==> config.mk <==
export PLATFORM = asap7
export DESIGN_NAME = dmem_arbiter
export DESIGN_NICKNAME = d
export VERILOG_FILES = /design/src/rtl/cpu_pkg.sv /design/src/rtl/mux_2to1.sv /design/src/rtl/dmem_arbiter.sv
export SDC_FILE = /design/constraint.sdc
export NUM_CORES = 1
export LEC_CHECK = 0
export BUFFER_PORTS_ARGS = -buffer_cell BUFx4_ASAP7_75t_R
export CAP_MARGIN = 10
export CORE_MARGIN = 1
export CORE_UTILIZATION = 39
export CORNER = BC
export CTS_BUF_LIST = BUFx4_ASAP7_75t_R
export DETAILED_ROUTE_END_ITERATION = 7
export PLACE_DENSITY = 0.92
export SYNTH_ARGS = -nofsm -noshare
export SYNTH_HDL_FRONTEND = slang
export SYNTH_SLANG_ARGS = --single-unit
==> constraint.sdc <==
# times in ps, capacitances in fF
create_clock -name clk -period 160 [get_ports clk]
set_input_delay 8 -clock clk [delete_from_list [all_inputs] [get_ports clk]]
set_output_delay 8 -clock clk [all_outputs]
set_load 1 [all_outputs]
==> src/rtl/cpu_pkg.sv <==
// Shared CPU-side constants: default bus widths and byte-enable encoding.
package cpu_pkg;
  localparam int AWIDTH_DEF = 32;
  localparam int DWIDTH_DEF = 32;
  localparam int BE_W       = 4;
  localparam logic [BE_W-1:0] WREN_NONE = 4'b0000;
endpackage

==> src/rtl/mux_2to1.sv <==
// Generic two-input multiplexer; sel=1 selects b.
module mux_2to1 #(
  parameter int W = 1
) (
  input  logic [W-1:0] a,
  input  logic [W-1:0] b,
  input  logic         sel,
  output logic [W-1:0] y
);
  assign y = sel ? b : a;
endmodule

==> src/rtl/dmem_arbiter.sv <==
// Data-memory arbiter between the CPU load/store path (priority) and one DMA requester.
// Optional anti-starvation forced grant is built when DMEM_ARB_FAIRNESS_EN is defined.
module dmem_arbiter
  import cpu_pkg::*;
#(
  parameter int AWIDTH   = AWIDTH_DEF,
  parameter int DWIDTH   = DWIDTH_DEF,
  parameter int MAX_WAIT = 4
) (
  input  logic              clk,
  input  logic              rst,
  input  logic              cpu_req,
  input  logic [AWIDTH-1:0] cpu_addr,
  input  logic [DWIDTH-1:0] cpu_wdata,
  input  logic [BE_W-1:0]   cpu_wren,
  output logic [DWIDTH-1:0] cpu_rdata,
  output logic              cpu_stall,
  input  logic              dma_valid,
  output logic              dma_ready,
  input  logic [AWIDTH-1:0] dma_addr,
  input  logic [DWIDTH-1:0] dma_wdata,
  input  logic [BE_W-1:0]   dma_wren,
  output logic              dma_rvalid,
  output logic [DWIDTH-1:0] dma_rdata,
  output logic [AWIDTH-1:0] mem_addr,
  output logic [DWIDTH-1:0] mem_wdata,
  output logic [BE_W-1:0]   mem_wren,
  input  logic [DWIDTH-1:0] mem_rdata
);

  // DMA handshake: a transfer happens at the rising edge where dma_valid && dma_ready;
  // the requester holds valid and its fields stable until then. Reads answer one cycle
  // later with a single-cycle dma_rvalid pulse; writes produce no response.
  logic dma_gnt;
  logic dma_rd;

  assign dma_rd    = (dma_wren == WREN_NONE);
  assign dma_ready = dma_gnt;
  assign cpu_rdata = mem_rdata;

`ifdef DMEM_ARB_FAIRNESS_EN
  localparam int CW = (MAX_WAIT < 1) ? 1 : $clog2(MAX_WAIT + 1);
  localparam logic [CW-1:0] WAIT_MAX = CW'(MAX_WAIT);

  logic [CW-1:0] wait_cnt;
  logic          wait_sat;

  assign wait_sat  = (wait_cnt == WAIT_MAX);
  assign dma_gnt   = dma_valid && (!cpu_req || wait_sat);
  assign cpu_stall = dma_gnt && cpu_req;

  // Counts refused cycles of a pending request; any grant or a dropped request restarts it.
  always_ff @(posedge clk or negedge rst) begin
    if (!rst) begin
      wait_cnt <= '0;
    end else if (!dma_valid || dma_gnt) begin
      wait_cnt <= '0;
    end else if (!wait_sat) begin
      wait_cnt <= wait_cnt + CW'(1);
    end
  end
`else
  assign dma_gnt   = dma_valid && !cpu_req;
  assign cpu_stall = 1'b0;
`endif

  // While the DMA owns the port the CPU fields, including its write enables, are not routed.
  mux_2to1 #(.W(AWIDTH)) u_mux_addr (
    .a   (cpu_addr),
    .b   (dma_addr),
    .sel (dma_gnt),
    .y   (mem_addr)
  );

  mux_2to1 #(.W(DWIDTH)) u_mux_wdata (
    .a   (cpu_wdata),
    .b   (dma_wdata),
    .sel (dma_gnt),
    .y   (mem_wdata)
  );

  mux_2to1 #(.W(BE_W)) u_mux_wren (
    .a   (cpu_wren),
    .b   (dma_wren),
    .sel (dma_gnt),
    .y   (mem_wren)
  );

  always_ff @(posedge clk or negedge rst) begin
    if (!rst) begin
      dma_rvalid <= 1'b0;
      dma_rdata  <= '0;
    end else begin
      dma_rvalid <= dma_gnt && dma_rd;
      if (dma_gnt && dma_rd) begin
        dma_rdata <= mem_rdata;
      end
    end
  end

endmodule

==> results by group, run 1 <==
Run status
  – Outcome: complete, no violations

STA
  – Achievable Freq: 6763 MHz
  – Final worst slack: 12.14 ps
  – Final setup fails: 0
  – Minimum clock period: 147.9 ps
  – Fin. max-slew vios: 0
  – Setup_tns: 0 ps
  – RSZ-0062 raised after global routing: false
  – Final Hold Fails: 0
  – Hold WS: 3.243 ps
  – Setup Skew: 0 ps
  – Relative max-transition margin: 68.11%
  – Fin crit share: 92.41%
  – Worst slew pin tran: 102.1 ps

Worst setup path
  – Reg2reg end: dma_rdata[8]
  – Worst EP arrival: 140 ps
  – CP Class: in -> out
  – Crit path cell chain: BUFx4 > INVx3 > NAND2x2 > BUFx6f > AO21x1 > BUFx4
  – Critical Path Most Common Cell: BUFx4
  – Critical-path maximum fanout: 32
  – FF-to-FF path depth: 2
  – Crit path max-delay family: buffers and inverters
  – Reg-to-Reg Start: dma_rdata[8]
  – Slowest stage delay, CP: 23 ps
  – CP Launch Type: primary input
  – WP buf/inv: 4
  – Worst path slowest cell: BUFx4
  – Crit. End Element: output port
  – CP Data Required Time: 152 ps
  – Worst R2R Setup Slack: 75 ps

Yosys
  – Cell type with the largest total area after synthesis: DFFASRHQNx1
  – #FFs+latches synth: 33
  – Syn_area_per_cell: 0.1134 um^2
  – Yosys top cell area share: 32.26%
  – Cell count after synthesis: 342
  – Synthesized area: 38.78 um^2
  – Synth top area cells: DFFASRHQNx1 32%, AND3x1 15%, AO21x1 15%
  – Yosys cell types: 17
  – Seq/Total Area, Yosys: 32.26%
  – Ys Warns: 1

CTS
  – CTS tree: built
  – Clock root cell: BUFx4
  – Clock Sinks: 33
  – Longest Clk Path Bufs: 2
  – Clock Latency Late Sink: 40 ps
  – H-tree Lvls: 2
  – Reg clk slew, reported paths: 17 ps
  – Postcts setup bufs: 0
  – Num CTS Buffers: 5

Finish
  – Most common cell after layout, fill and taps aside: BUFx4
  – Fraction of layout cells with a size suffix above 1: 57.75%
  – Nets: 803
  – Commonest non-fill, non-tap cells in the layout: 310 x BUFx4, 68 x AND3x1, 68 x AO21x1, 34 x INVx1
  – Area taken by multi-input logic gates: 19.01 um^2
  – Area Growth Syn to Fin: 80.86%
  – Diode count: 0
  – FF+latch area: 12.51 um^2
  – FILL cells: 485

Power and ir drop
  – IR drop worst, VDD: 6.853 mV
  – Pwr/cell area: 18810 nW/um^2
  – LEAKAGE: 41.61 nW
  – Pwr Total: 1.319 mW

Die
  – Num ports: 307
  – Die Span X: 11.97 um
  – Core area: 96.58 um^2
  – Height of the die: 11.97 um
  – Initial core utilization: 40.16%
  – Placement Rows: 36
  – Die area: 143.3 um^2

Place
  – Placer Congestion: 0.5572
  – Post-DP HPWL: 1336 um
  – I/O Buffers: 305
  – Dpl ws: 5.425 ps

Global routing
  – Global-route wire length before repair: 2408 um
  – Overall Global Routing Usage: 12.94%
  – Number of global-route vias before repair: 4403
  – Largest net degree at the start of global routing: 47
  – GR Overflow Total: 0

Detailed routing
  – Antenna-violating nets left: 0
  – Vias/cell: 6.553
  – Routed WL per cell: 2.261 um
  – Vias: 4613
  – Total Routed Length: 1592 um
  – DRC viols: 0
  – TritonRoute pass-1 iters: 3
  – DRT iter0 DRCs: 98

Worst hold path
  – Worst Hold Class: in -> reg
  – Hold path endpoint: dma_rdata[6]
  – Hold path start: mem_rdata[6]
  – Hold Path Depth: 3

Flow run
  – Max cap viols: 0
[sequential cells by signal (all words and copies together), names as in the netlist]
signal and flops:
dma_rdata 32, dma_rvalid 1
[cells by family after synthesis]
group / synth area share [%]
buf+inv: 18.50
other cells: 0.2256
simple gates: 25.26
compound gates: 23.76
flops: 32.26
[metal layers]
layer	vias up	routed length, um	GRT usage (%)
M7	-	0	0
M6	0	0	0
M5	0	129	5.248
M4	168	253	7.808
M3	457	729	25.08
M2	2291	480	25.53
M1	1697	-	-
[through the flow]
| stage | area (um^2) | util [%] | cells |
|---|---|---|---|
| finish | 70.14 | 72.63 | 704 |
| global route | 70.14 | 72.63 | 704 |
| global placement | 69.27 | 71.72 | 694 |
| CTS | 70.14 | 72.63 | 704 |
| detailed placement | 69.27 | 71.72 | 694 |
| floorplan | 40.18 | - | 374 |
[synth_stat cells]
| library cell | number |
|---|---|
| AND3x1 | 68 |
| AO21x1 | 68 |
| BUFx2 | 52 |
| BUFx3 | 9 |
| BUFx4f | 3 |
| BUFx6f | 4 |
| DFFASRHQNx1 | 33 |
| INVx1 | 34 |
| INVx3 | 1 |
| INVx5 | 1 |
| NAND2x2 | 1 |
| NOR3x2 | 1 |
| OA21x2 | 32 |
| OR4x1 | 30 |
| OR4x2 | 3 |
| TIEHIx1 | 1 |
| TIELOx1 | 1 |
[cell type report]
type                       instances  share of cell area (%)
inverter                          36                   2.370
clock inverter                     3                  0.3118
multi-input combinational        203                   27.10
clock buffer                       5                  0.7275
tap                               72                   2.993
timing repair buffer             318                   46.54
tie                               34                   2.120
sequential                        33                   17.83
[power breakdown]
part | internal (mW) | total [mW] | switching, mW | leakage, nW
logic | 0.481 | 0.728 | 0.248 | 37.2
registers | 0.371 | 0.394 | 0.0232 | 3.85
clock network | 0.0839 | 0.197 | 0.113 | 0.527
[worst min-delay path, cell delays in order]
cell and delay [ps]:
BUFx4 16, OR4x1 21, OA21x2 12
[worst max path at each step]
stage	to	from	cells past startpoint
2_1_floorplan	dma_rdata[0]	dma_wren[2]	4
3_3_place_gp	dma_rdata[25]	dma_wren[2]	5
3_5_place_dp	dma_rdata[24]	dma_wren[3]	5
4_1_cts	mem_wdata[13]	cpu_req	6
5_1_grt	mem_wdata[13]	cpu_req	6
6_report	mem_wdata[13]	cpu_req	6
[what timing repair did]
item	CTS	global route
endpoints found under the hold margin	33	0
gates resized for setup	0	0
hold buffers	2	0
(Power assumes the default switching activity.)
==> run 2: changes to the inputs <==
- CELL_PAD_IN_SITES_DETAIL_PLACEMENT: default -> 2
- CELL_PAD_IN_SITES_GLOBAL_PLACEMENT: default -> 2
- CORE_UTILIZATION: 39 -> 19
- PLACE_DENSITY: 0.92 -> 0.9
- clock period: 160 -> 153 ps (I/O delays scaled with it)
==> run 2 against run 1 <==
Net effect: routed wire length is 18% higher; via count is 0.20% lower; worst hold slack worse by 0.83 ps; non-clock buffer count is 5 higher; largest cell class unchanged; clock power is 7% higher.
==> results by group, run 2 (synthesized netlist as in run 1, its figures left out) <==
CTS
  – Num CTS Buffers: 5 (unchanged)
  – Clock root cell: BUFx4 (unchanged)
  – Clock Sinks: 33 (unchanged)
  – Longest Clk Path Bufs: 2 (unchanged)
  – Clock Latency Late Sink: 41 ps (was 40 ps)
  – H-tree Lvls: 2 (unchanged)
  – Cts hold-fix bufs: 2 (unchanged)
  – Reg clk slew, reported paths: 18 ps (was 17 ps)
  – CTS tree: built (unchanged)
  – Cts repair resizes: 0 (unchanged)
  – Postcts setup bufs: 0 (unchanged)

Finish
  – Nets: 808 (was 803)
  – Most common cell after layout, fill and taps aside: BUFx4 (unchanged)
  – Diode count: 0 (unchanged)
  – Commonest non-fill, non-tap cells in the layout: 310 x BUFx4, 68 x AND3x1, 68 x AO21x1, 34 x INVx1 (unchanged)
  – Final non-filler cell total: 741 (was 704)
  – Largest regs: dma_rdata (32), dma_rvalid (1) (unchanged)
  – Biggest register: dma_rdata (unchanged)
  – Largest register FFs: 32 (unchanged)
  – Fraction of layout cells with a size suffix above 1: 58.08% (was 57.75%)
  – Area Growth Syn to Fin: 84.70% (was 80.86%)

STA
  – Fin. max-slew vios: 0 (unchanged)
  – RSZ-0062 raised after global routing: false (unchanged)
  – Worst slew pin tran: 107.7 ps (was 102.1 ps)
  – Achievable Freq: 7178 MHz
  – Minimum clock period: 139.3 ps
  – Final Hold Fails: 0 (unchanged)
  – Final setup fails: 0 (unchanged)
  – Fin crit share: 91.06%
  – Relative max-transition margin: 66.35% (was 68.11%)
  – Setup_tns: 0 ps (unchanged)
  – Setup Skew: 0 ps (unchanged)

Place
  – Placer Congestion: 0.5519 (was 0.5572)
  – Post-DP HPWL: 1605 um (was 1336 um)
  – I/O Buffers: 305 (unchanged)
  – Placed Cells: 731 (was 694)

Detailed routing
  – Vias/cell: 6.213 (was 6.553)
  – DRC viols: 0 (unchanged)
  – DRT iter0 DRCs: 123 (was 98)
  – Vias: 4604 (was 4613)
  – Total Routed Length: 1883 um (was 1592 um)
  – Antenna-violating nets left: 0 (unchanged)
  – TritonRoute pass-1 iters: 3 (unchanged)
  – Routed WL per cell: 2.541 um (was 2.261 um)

Worst setup path
  – WP buf/inv: 4 (unchanged)
  – Slowest stage delay, CP: 23 ps (about the same)
  – Critical Path Most Common Cell: BUFx4 (unchanged)
  – Crit path cell chain: BUFx4 > INVx3 > NAND2x2 > BUFx6f > AO21x1 > BUFx4 (unchanged)
  – Worst path slowest cell: BUFx4 (unchanged)
  – CP Data Required Time: 145 ps (was 152 ps)
  – Critical-path maximum fanout: 38 (was 32)
  – Worst EP arrival: 132 ps (was 140 ps)
  – CP Launch Type: primary input (unchanged)
  – Crit path max-delay family: buffers and inverters (unchanged)
  – CP Class: in -> out (unchanged)
  – Crit. End Element: output port (unchanged)

Power and ir drop
  – Sw frac: 29.73% (was 29.07%)
  – Clk network pwr share: 15.1% (was 14.9%)
  – Pwr/cell area: 19500 nW/um^2 (was 18810 nW/um^2)
  – Pwr Total: 1.397 mW (was 1.319 mW)
  – Internal power: 0.9816 mW (was 0.9357 mW)
  – Flop pwr share: 29.5% (was 29.9%)
  – IR drop worst, VDD: 4.600 mV (was 6.853 mV)
  – LEAKAGE: 42.25 nW (was 41.61 nW)
  – Combinational share of power: 55.4% (was 55.2%)
  – Psw: 0.4153 mW (was 0.3835 mW)

Die
  – Num ports: 307 (unchanged)
  – Core area: 200.2 um^2 (was 96.58 um^2)
  – Height of the die: 16.29 um (was 11.97 um)
  – Placement Rows: 52 (was 36)
  – Die Span X: 16.29 um (was 11.97 um)
  – Die area: 265.3 um^2 (was 143.3 um^2)
  – Initial core utilization: 19.38% (was 40.16%)

Global routing
  – Number of global-route vias before repair: 4790 (was 4403)
  – Largest net degree at the start of global routing: 39 (was 47)
  – GR Overflow Total: 0 (unchanged)
  – Overall Global Routing Usage: 8.232% (was 12.94%)
  – Global-route wire length before repair: 2754 um (was 2408 um)

Worst hold path
  – Worst Hold Class: in -> reg (unchanged)

Flow run
  – Max cap viols: 0 (unchanged)

Run status
  – Outcome: complete, no violations (unchanged)
==> run 2: changes by cell type in the layout (fill, tap and decap cells not counted), sizes merged <==
cell	before	now
BUF	323	328
==> run 2: area by class of cell <==
| class | count | area [um^2] |
|---|---|---|
| Sequential cell | 33 | 12.51 |
| Tie cell | 34 | 1.487 |
| Fill cell | 1261 | 128.5 |
| Clock inverter | 3 | 0.2187 |
| Clock buffer | 5 | 0.5103 |
| Timing Repair Buffer | 323 | 33.20 |
| Inverter | 36 | 1.662 |
| Tap cell | 104 | 3.033 |
| Multi-Input combinational cell | 203 | 19.01 |
==> run 2: metrics by stage <==
step	hold WS [ps]	setup WS [ps]	cell area, um^2	utilization (%)
after floorplan	-9.254	33.68	40.18	-
after global placement	19.80	12.97	70.76	35.35
after detailed placement	20.51	11.71	70.76	35.35
after CTS	2.268	17.03	71.63	35.79
after global routing	1.624	6.486	71.63	35.79
final	2.413	13.68	71.63	35.79
==> run 2: final timing paths <==
check,startpoint,to,slack (ps),depth (start not counted)
max,cpu_req,mem_wdata[26],14,6
min,mem_rdata[13],dma_rdata[13],2,3
max reg2reg,dma_rdata[18],dma_rdata[18],72,2
min in group asynchronous,rst,dma_rdata[8],10,3
max in group asynchronous,rst,dma_rdata[19],119,3
min reg2reg,dma_rdata[19],dma_rdata[19],50,2
==> run 2: routing by layer <==
layer	track usage [%]	up-vias	wire (um)
M7	0	-	0
M6	0	0	0
M5	3.522	0	170
M4	4.003	165	220
M3	15.62	376	811
M2	17.22	2356	681
M1	-	1707	-
==> run 2: power groups by stage <==
stage,Sequential (mW),Clock [mW],Combinational [mW]
detailed placement,0.421,0,0.777
CTS,0.414,0.213,0.781
floorplan,0.416,0,0.320
finish,0.413,0.211,0.774
global route,0.416,0.223,0.806
global placement,0.418,0,0.766
==> run 2: worst register-to-register path, delay by kind of cell (launching register included) <==
| kind | cells | stage delay [ps] |
|---|---|---|
| AOI/OAI and AO/OA | 1 | 18 |
| buffers and inverters | 1 | 11 |
| DFF | 1 | 41 |
==> run 3: changes to the inputs <==
==> constraint.sdc (replaced) <==
# times in ps, capacitances in fF
create_clock -name clk -period 153 [get_ports clk]
set_input_delay 15.3 -clock clk [delete_from_list [all_inputs] [get_ports clk]]
set_output_delay 15.3 -clock clk [all_outputs]
set_load 1 [all_outputs]
==> run 3 against run 2 <==
Net effect: sequential share of layout area hardly changed; global-route usage is 0.10 points higher; sequential power hardly changed; register-to-register slack hardly changed; via count is 0.39% higher; first-iteration DRC count is 37% lower; combinational power is 0.5% higher; largest cell class unchanged.
==> results by group, run 3 (synthesized netlist as in run 1, its figures left out) <==
Power and ir drop
  – Internal power: 0.9830 mW (was 0.9816 mW)
  – Pwr/cell area: 19580 nW/um^2 (was 19500 nW/um^2)
  – Sw frac: 29.98% (was 29.73%)
  – Clk network pwr share: 15.2% (was 15.1%)
  – Pwr Total: 1.404 mW (was 1.397 mW)
  – Psw: 0.4208 mW (was 0.4153 mW)
  – LEAKAGE: 42.34 nW (was 42.25 nW)
  – IR drop worst, VDD: 4.557 mV (was 4.600 mV)
  – Combinational share of power: 55.4% (about the same)
  – Flop pwr share: 29.4% (was 29.5%)

Die
  – Height of the die: 16.29 um (unchanged)
  – Core area: 200.2 um^2 (unchanged)
  – Initial core utilization: 19.38% (unchanged)
  – Placement Rows: 52 (unchanged)
  – Num ports: 307 (unchanged)
  – Die Span X: 16.29 um (unchanged)
  – Die area: 265.3 um^2 (unchanged)

Worst setup path
  – Slowest stage delay, CP: 21 ps (was 23 ps)
  – Worst path slowest cell: AND3x1 (was BUFx4)
  – Critical-path maximum fanout: 37 (was 38)
  – Worst EP arrival: 129 ps (was 132 ps)
  – CP Data Required Time: 138 ps (was 145 ps)
  – CP Launch Type: primary input (unchanged)
  – CP Class: in -> out (unchanged)
  – Crit. End Element: output port (unchanged)
  – Crit path cell chain: BUFx4 > INVx3 > BUFx6f > AND3x1 > AO21x1 > BUFx4 (was BUFx4 > INVx3 > NAND2x2 > BUFx6f > AO21x1 > BUFx4)
  – Critical Path Most Common Cell: BUFx4 (unchanged)

Detailed routing
  – DRC viols: 0 (unchanged)
  – Total Routed Length: 1913 um (was 1883 um)
  – Antenna-violating nets left: 0 (unchanged)
  – Routed WL per cell: 2.585 um (was 2.541 um)
  – Vias: 4622 (was 4604)
  – Vias/cell: 6.246 (was 6.213)
  – TritonRoute pass-1 iters: 4 (was 3)
  – DRT iter0 DRCs: 78 (was 123)

CTS
  – Cts repair resizes: 0 (unchanged)
  – Cts hold-fix bufs: 2 (unchanged)
  – Postcts setup bufs: 0 (unchanged)
  – Num CTS Buffers: 5 (unchanged)
  – H-tree Lvls: 2 (unchanged)
  – CTS tree: built (unchanged)
  – Longest Clk Path Bufs: 2 (unchanged)
  – Clock root cell: BUFx4 (unchanged)
  – Reg clk slew, reported paths: 18 ps (about the same)
  – Clock Sinks: 33 (unchanged)
  – Clock Latency Late Sink: 41 ps (about the same)

STA
  – Fin. max-slew vios: 0 (unchanged)
  – Relative max-transition margin: 65.57% (was 66.35%)
  – RSZ-0062 raised after global routing: false (unchanged)
  – Setup Skew: 0 ps (unchanged)
  – Final worst slack: 8.934 ps (was 13.68 ps)
  – Minimum clock period: 144.1 ps (was 139.3 ps)
  – Fin crit share: 94.16% (was 91.06%)
  – Final Hold Fails: 0 (unchanged)
  – Achievable Freq: 6941 MHz (was 7178 MHz)
  – Worst slew pin tran: 110.2 ps (was 107.7 ps)
  – Setup_tns: 0 ps (unchanged)
  – Final setup fails: 0 (unchanged)

Finish
  – Core Util, Final: 35.83% (was 35.79%)
  – Fraction of layout cells with a size suffix above 1: 58.02% (was 58.08%)
  – FILL cells: 1256 (was 1261)
  – Nets: 807 (was 808)
  – Most common cell after layout, fill and taps aside: BUFx4 (unchanged)
  – Final Cell Area: 71.72 um^2 (was 71.63 um^2)
  – Largest register FFs: 32 (unchanged)
  – Diode count: 0 (unchanged)
  – Area Growth Syn to Fin: 84.92% (was 84.70%)
  – Commonest non-fill, non-tap cells in the layout: 310 x BUFx4, 68 x AND3x1, 68 x AO21x1, 34 x INVx1 (unchanged)
  – Biggest register: dma_rdata (unchanged)
  – Largest regs: dma_rdata (32), dma_rvalid (1) (unchanged)

Global routing
  – Overall Global Routing Usage: 8.334% (was 8.232%)
  – Number of global-route vias before repair: 4761 (was 4790)
  – Global-route wire length before repair: 2793 um (was 2754 um)
  – Largest net degree at the start of global routing: 38 (was 39)
  – GR Overflow Total: 0 (unchanged)

Flow run
  – Max cap viols: 0 (unchanged)

Place
  – I/O Buffers: 305 (unchanged)
  – Post-Place Cell Area: 70.84 um^2 (was 70.76 um^2)
  – Dpl ws: -9.978 ps (was 11.71 ps)
  – Post-DP HPWL: 1629 um (was 1605 um)
  – Placer Congestion: 0.5603 (was 0.5519)

Run status
  – Outcome: complete, no violations (unchanged)

Worst hold path
  – Worst Hold Class: in -> reg (unchanged)
-- run 3: cell type report --
| cell class | instances | area [um^2] | area share, % |
|---|---|---|---|
| multi-input cells | 203 | 19.01 | 26.51 |
| flip-flops and latches | 33 | 12.51 | 17.44 |
| repair buffers | 322 | 33.29 | 46.41 |
| clock buffers | 5 | 0.5103 | 0.7115 |
| clock inverters | 3 | 0.2187 | 0.3049 |
| inverters | 36 | 1.662 | 2.318 |
| well taps | 104 | 3.033 | 4.229 |
| tie cells | 34 | 1.487 | 2.074 |
-- run 3: power by group through the flow --
stage	clock, mW	sequential (mW)	combinational (mW)
finish	0.213	0.412	0.778
global route	0.226	0.416	0.809
CTS	0.214	0.413	0.785
detailed placement	0	0.421	0.780
global placement	0	0.419	0.768
floorplan	0	0.416	0.320
-- run 3: metrics by stage --
stage | hold WS [ps] | std cells
floorplan | -1.604 | 374
global placement | 27.18 | 730
detailed placement | 27.68 | 730
CTS | 10.17 | 740
global route | 8.058 | 740
finish | 9.915 | 740
-- run 3: metal layers --
layer	share of wire, %	GRT usage (%)	vias up	wire length (um)
M3	44	16.31	394	840
M5	9.5	3.723	0	181
M4	13	4.256	157	246
M6	0	0	0	0
M7	0	0	-	0
M1	-	-	1705	-
M2	34	16.53	2366	645
-- run 3: worst paths after layout --
check | cells after the start | from | slack [ps] | to
worst max-delay path | 6 | cpu_req | 9 | mem_wdata[10]
worst min-delay path | 3 | mem_rdata[5] | 10 | dma_rdata[5]
worst max register to register | 2 | dma_rdata[27] | 70 | dma_rdata[27]
min in group asynchronous | 3 | rst | 17 | dma_rdata[2]
max in group asynchronous | 3 | rst | 110 | dma_rdata[15]
worst min register to register | 2 | dma_rdata[21] | 50 | dma_rdata[21]
-- run 3: worst max-delay path, delay by kind of cell --
kind	cells	cell delay, ps
AND/OR/NAND/NOR	1	21
AO/OA/AOI/OAI	1	16
buffers and inverters	4	64
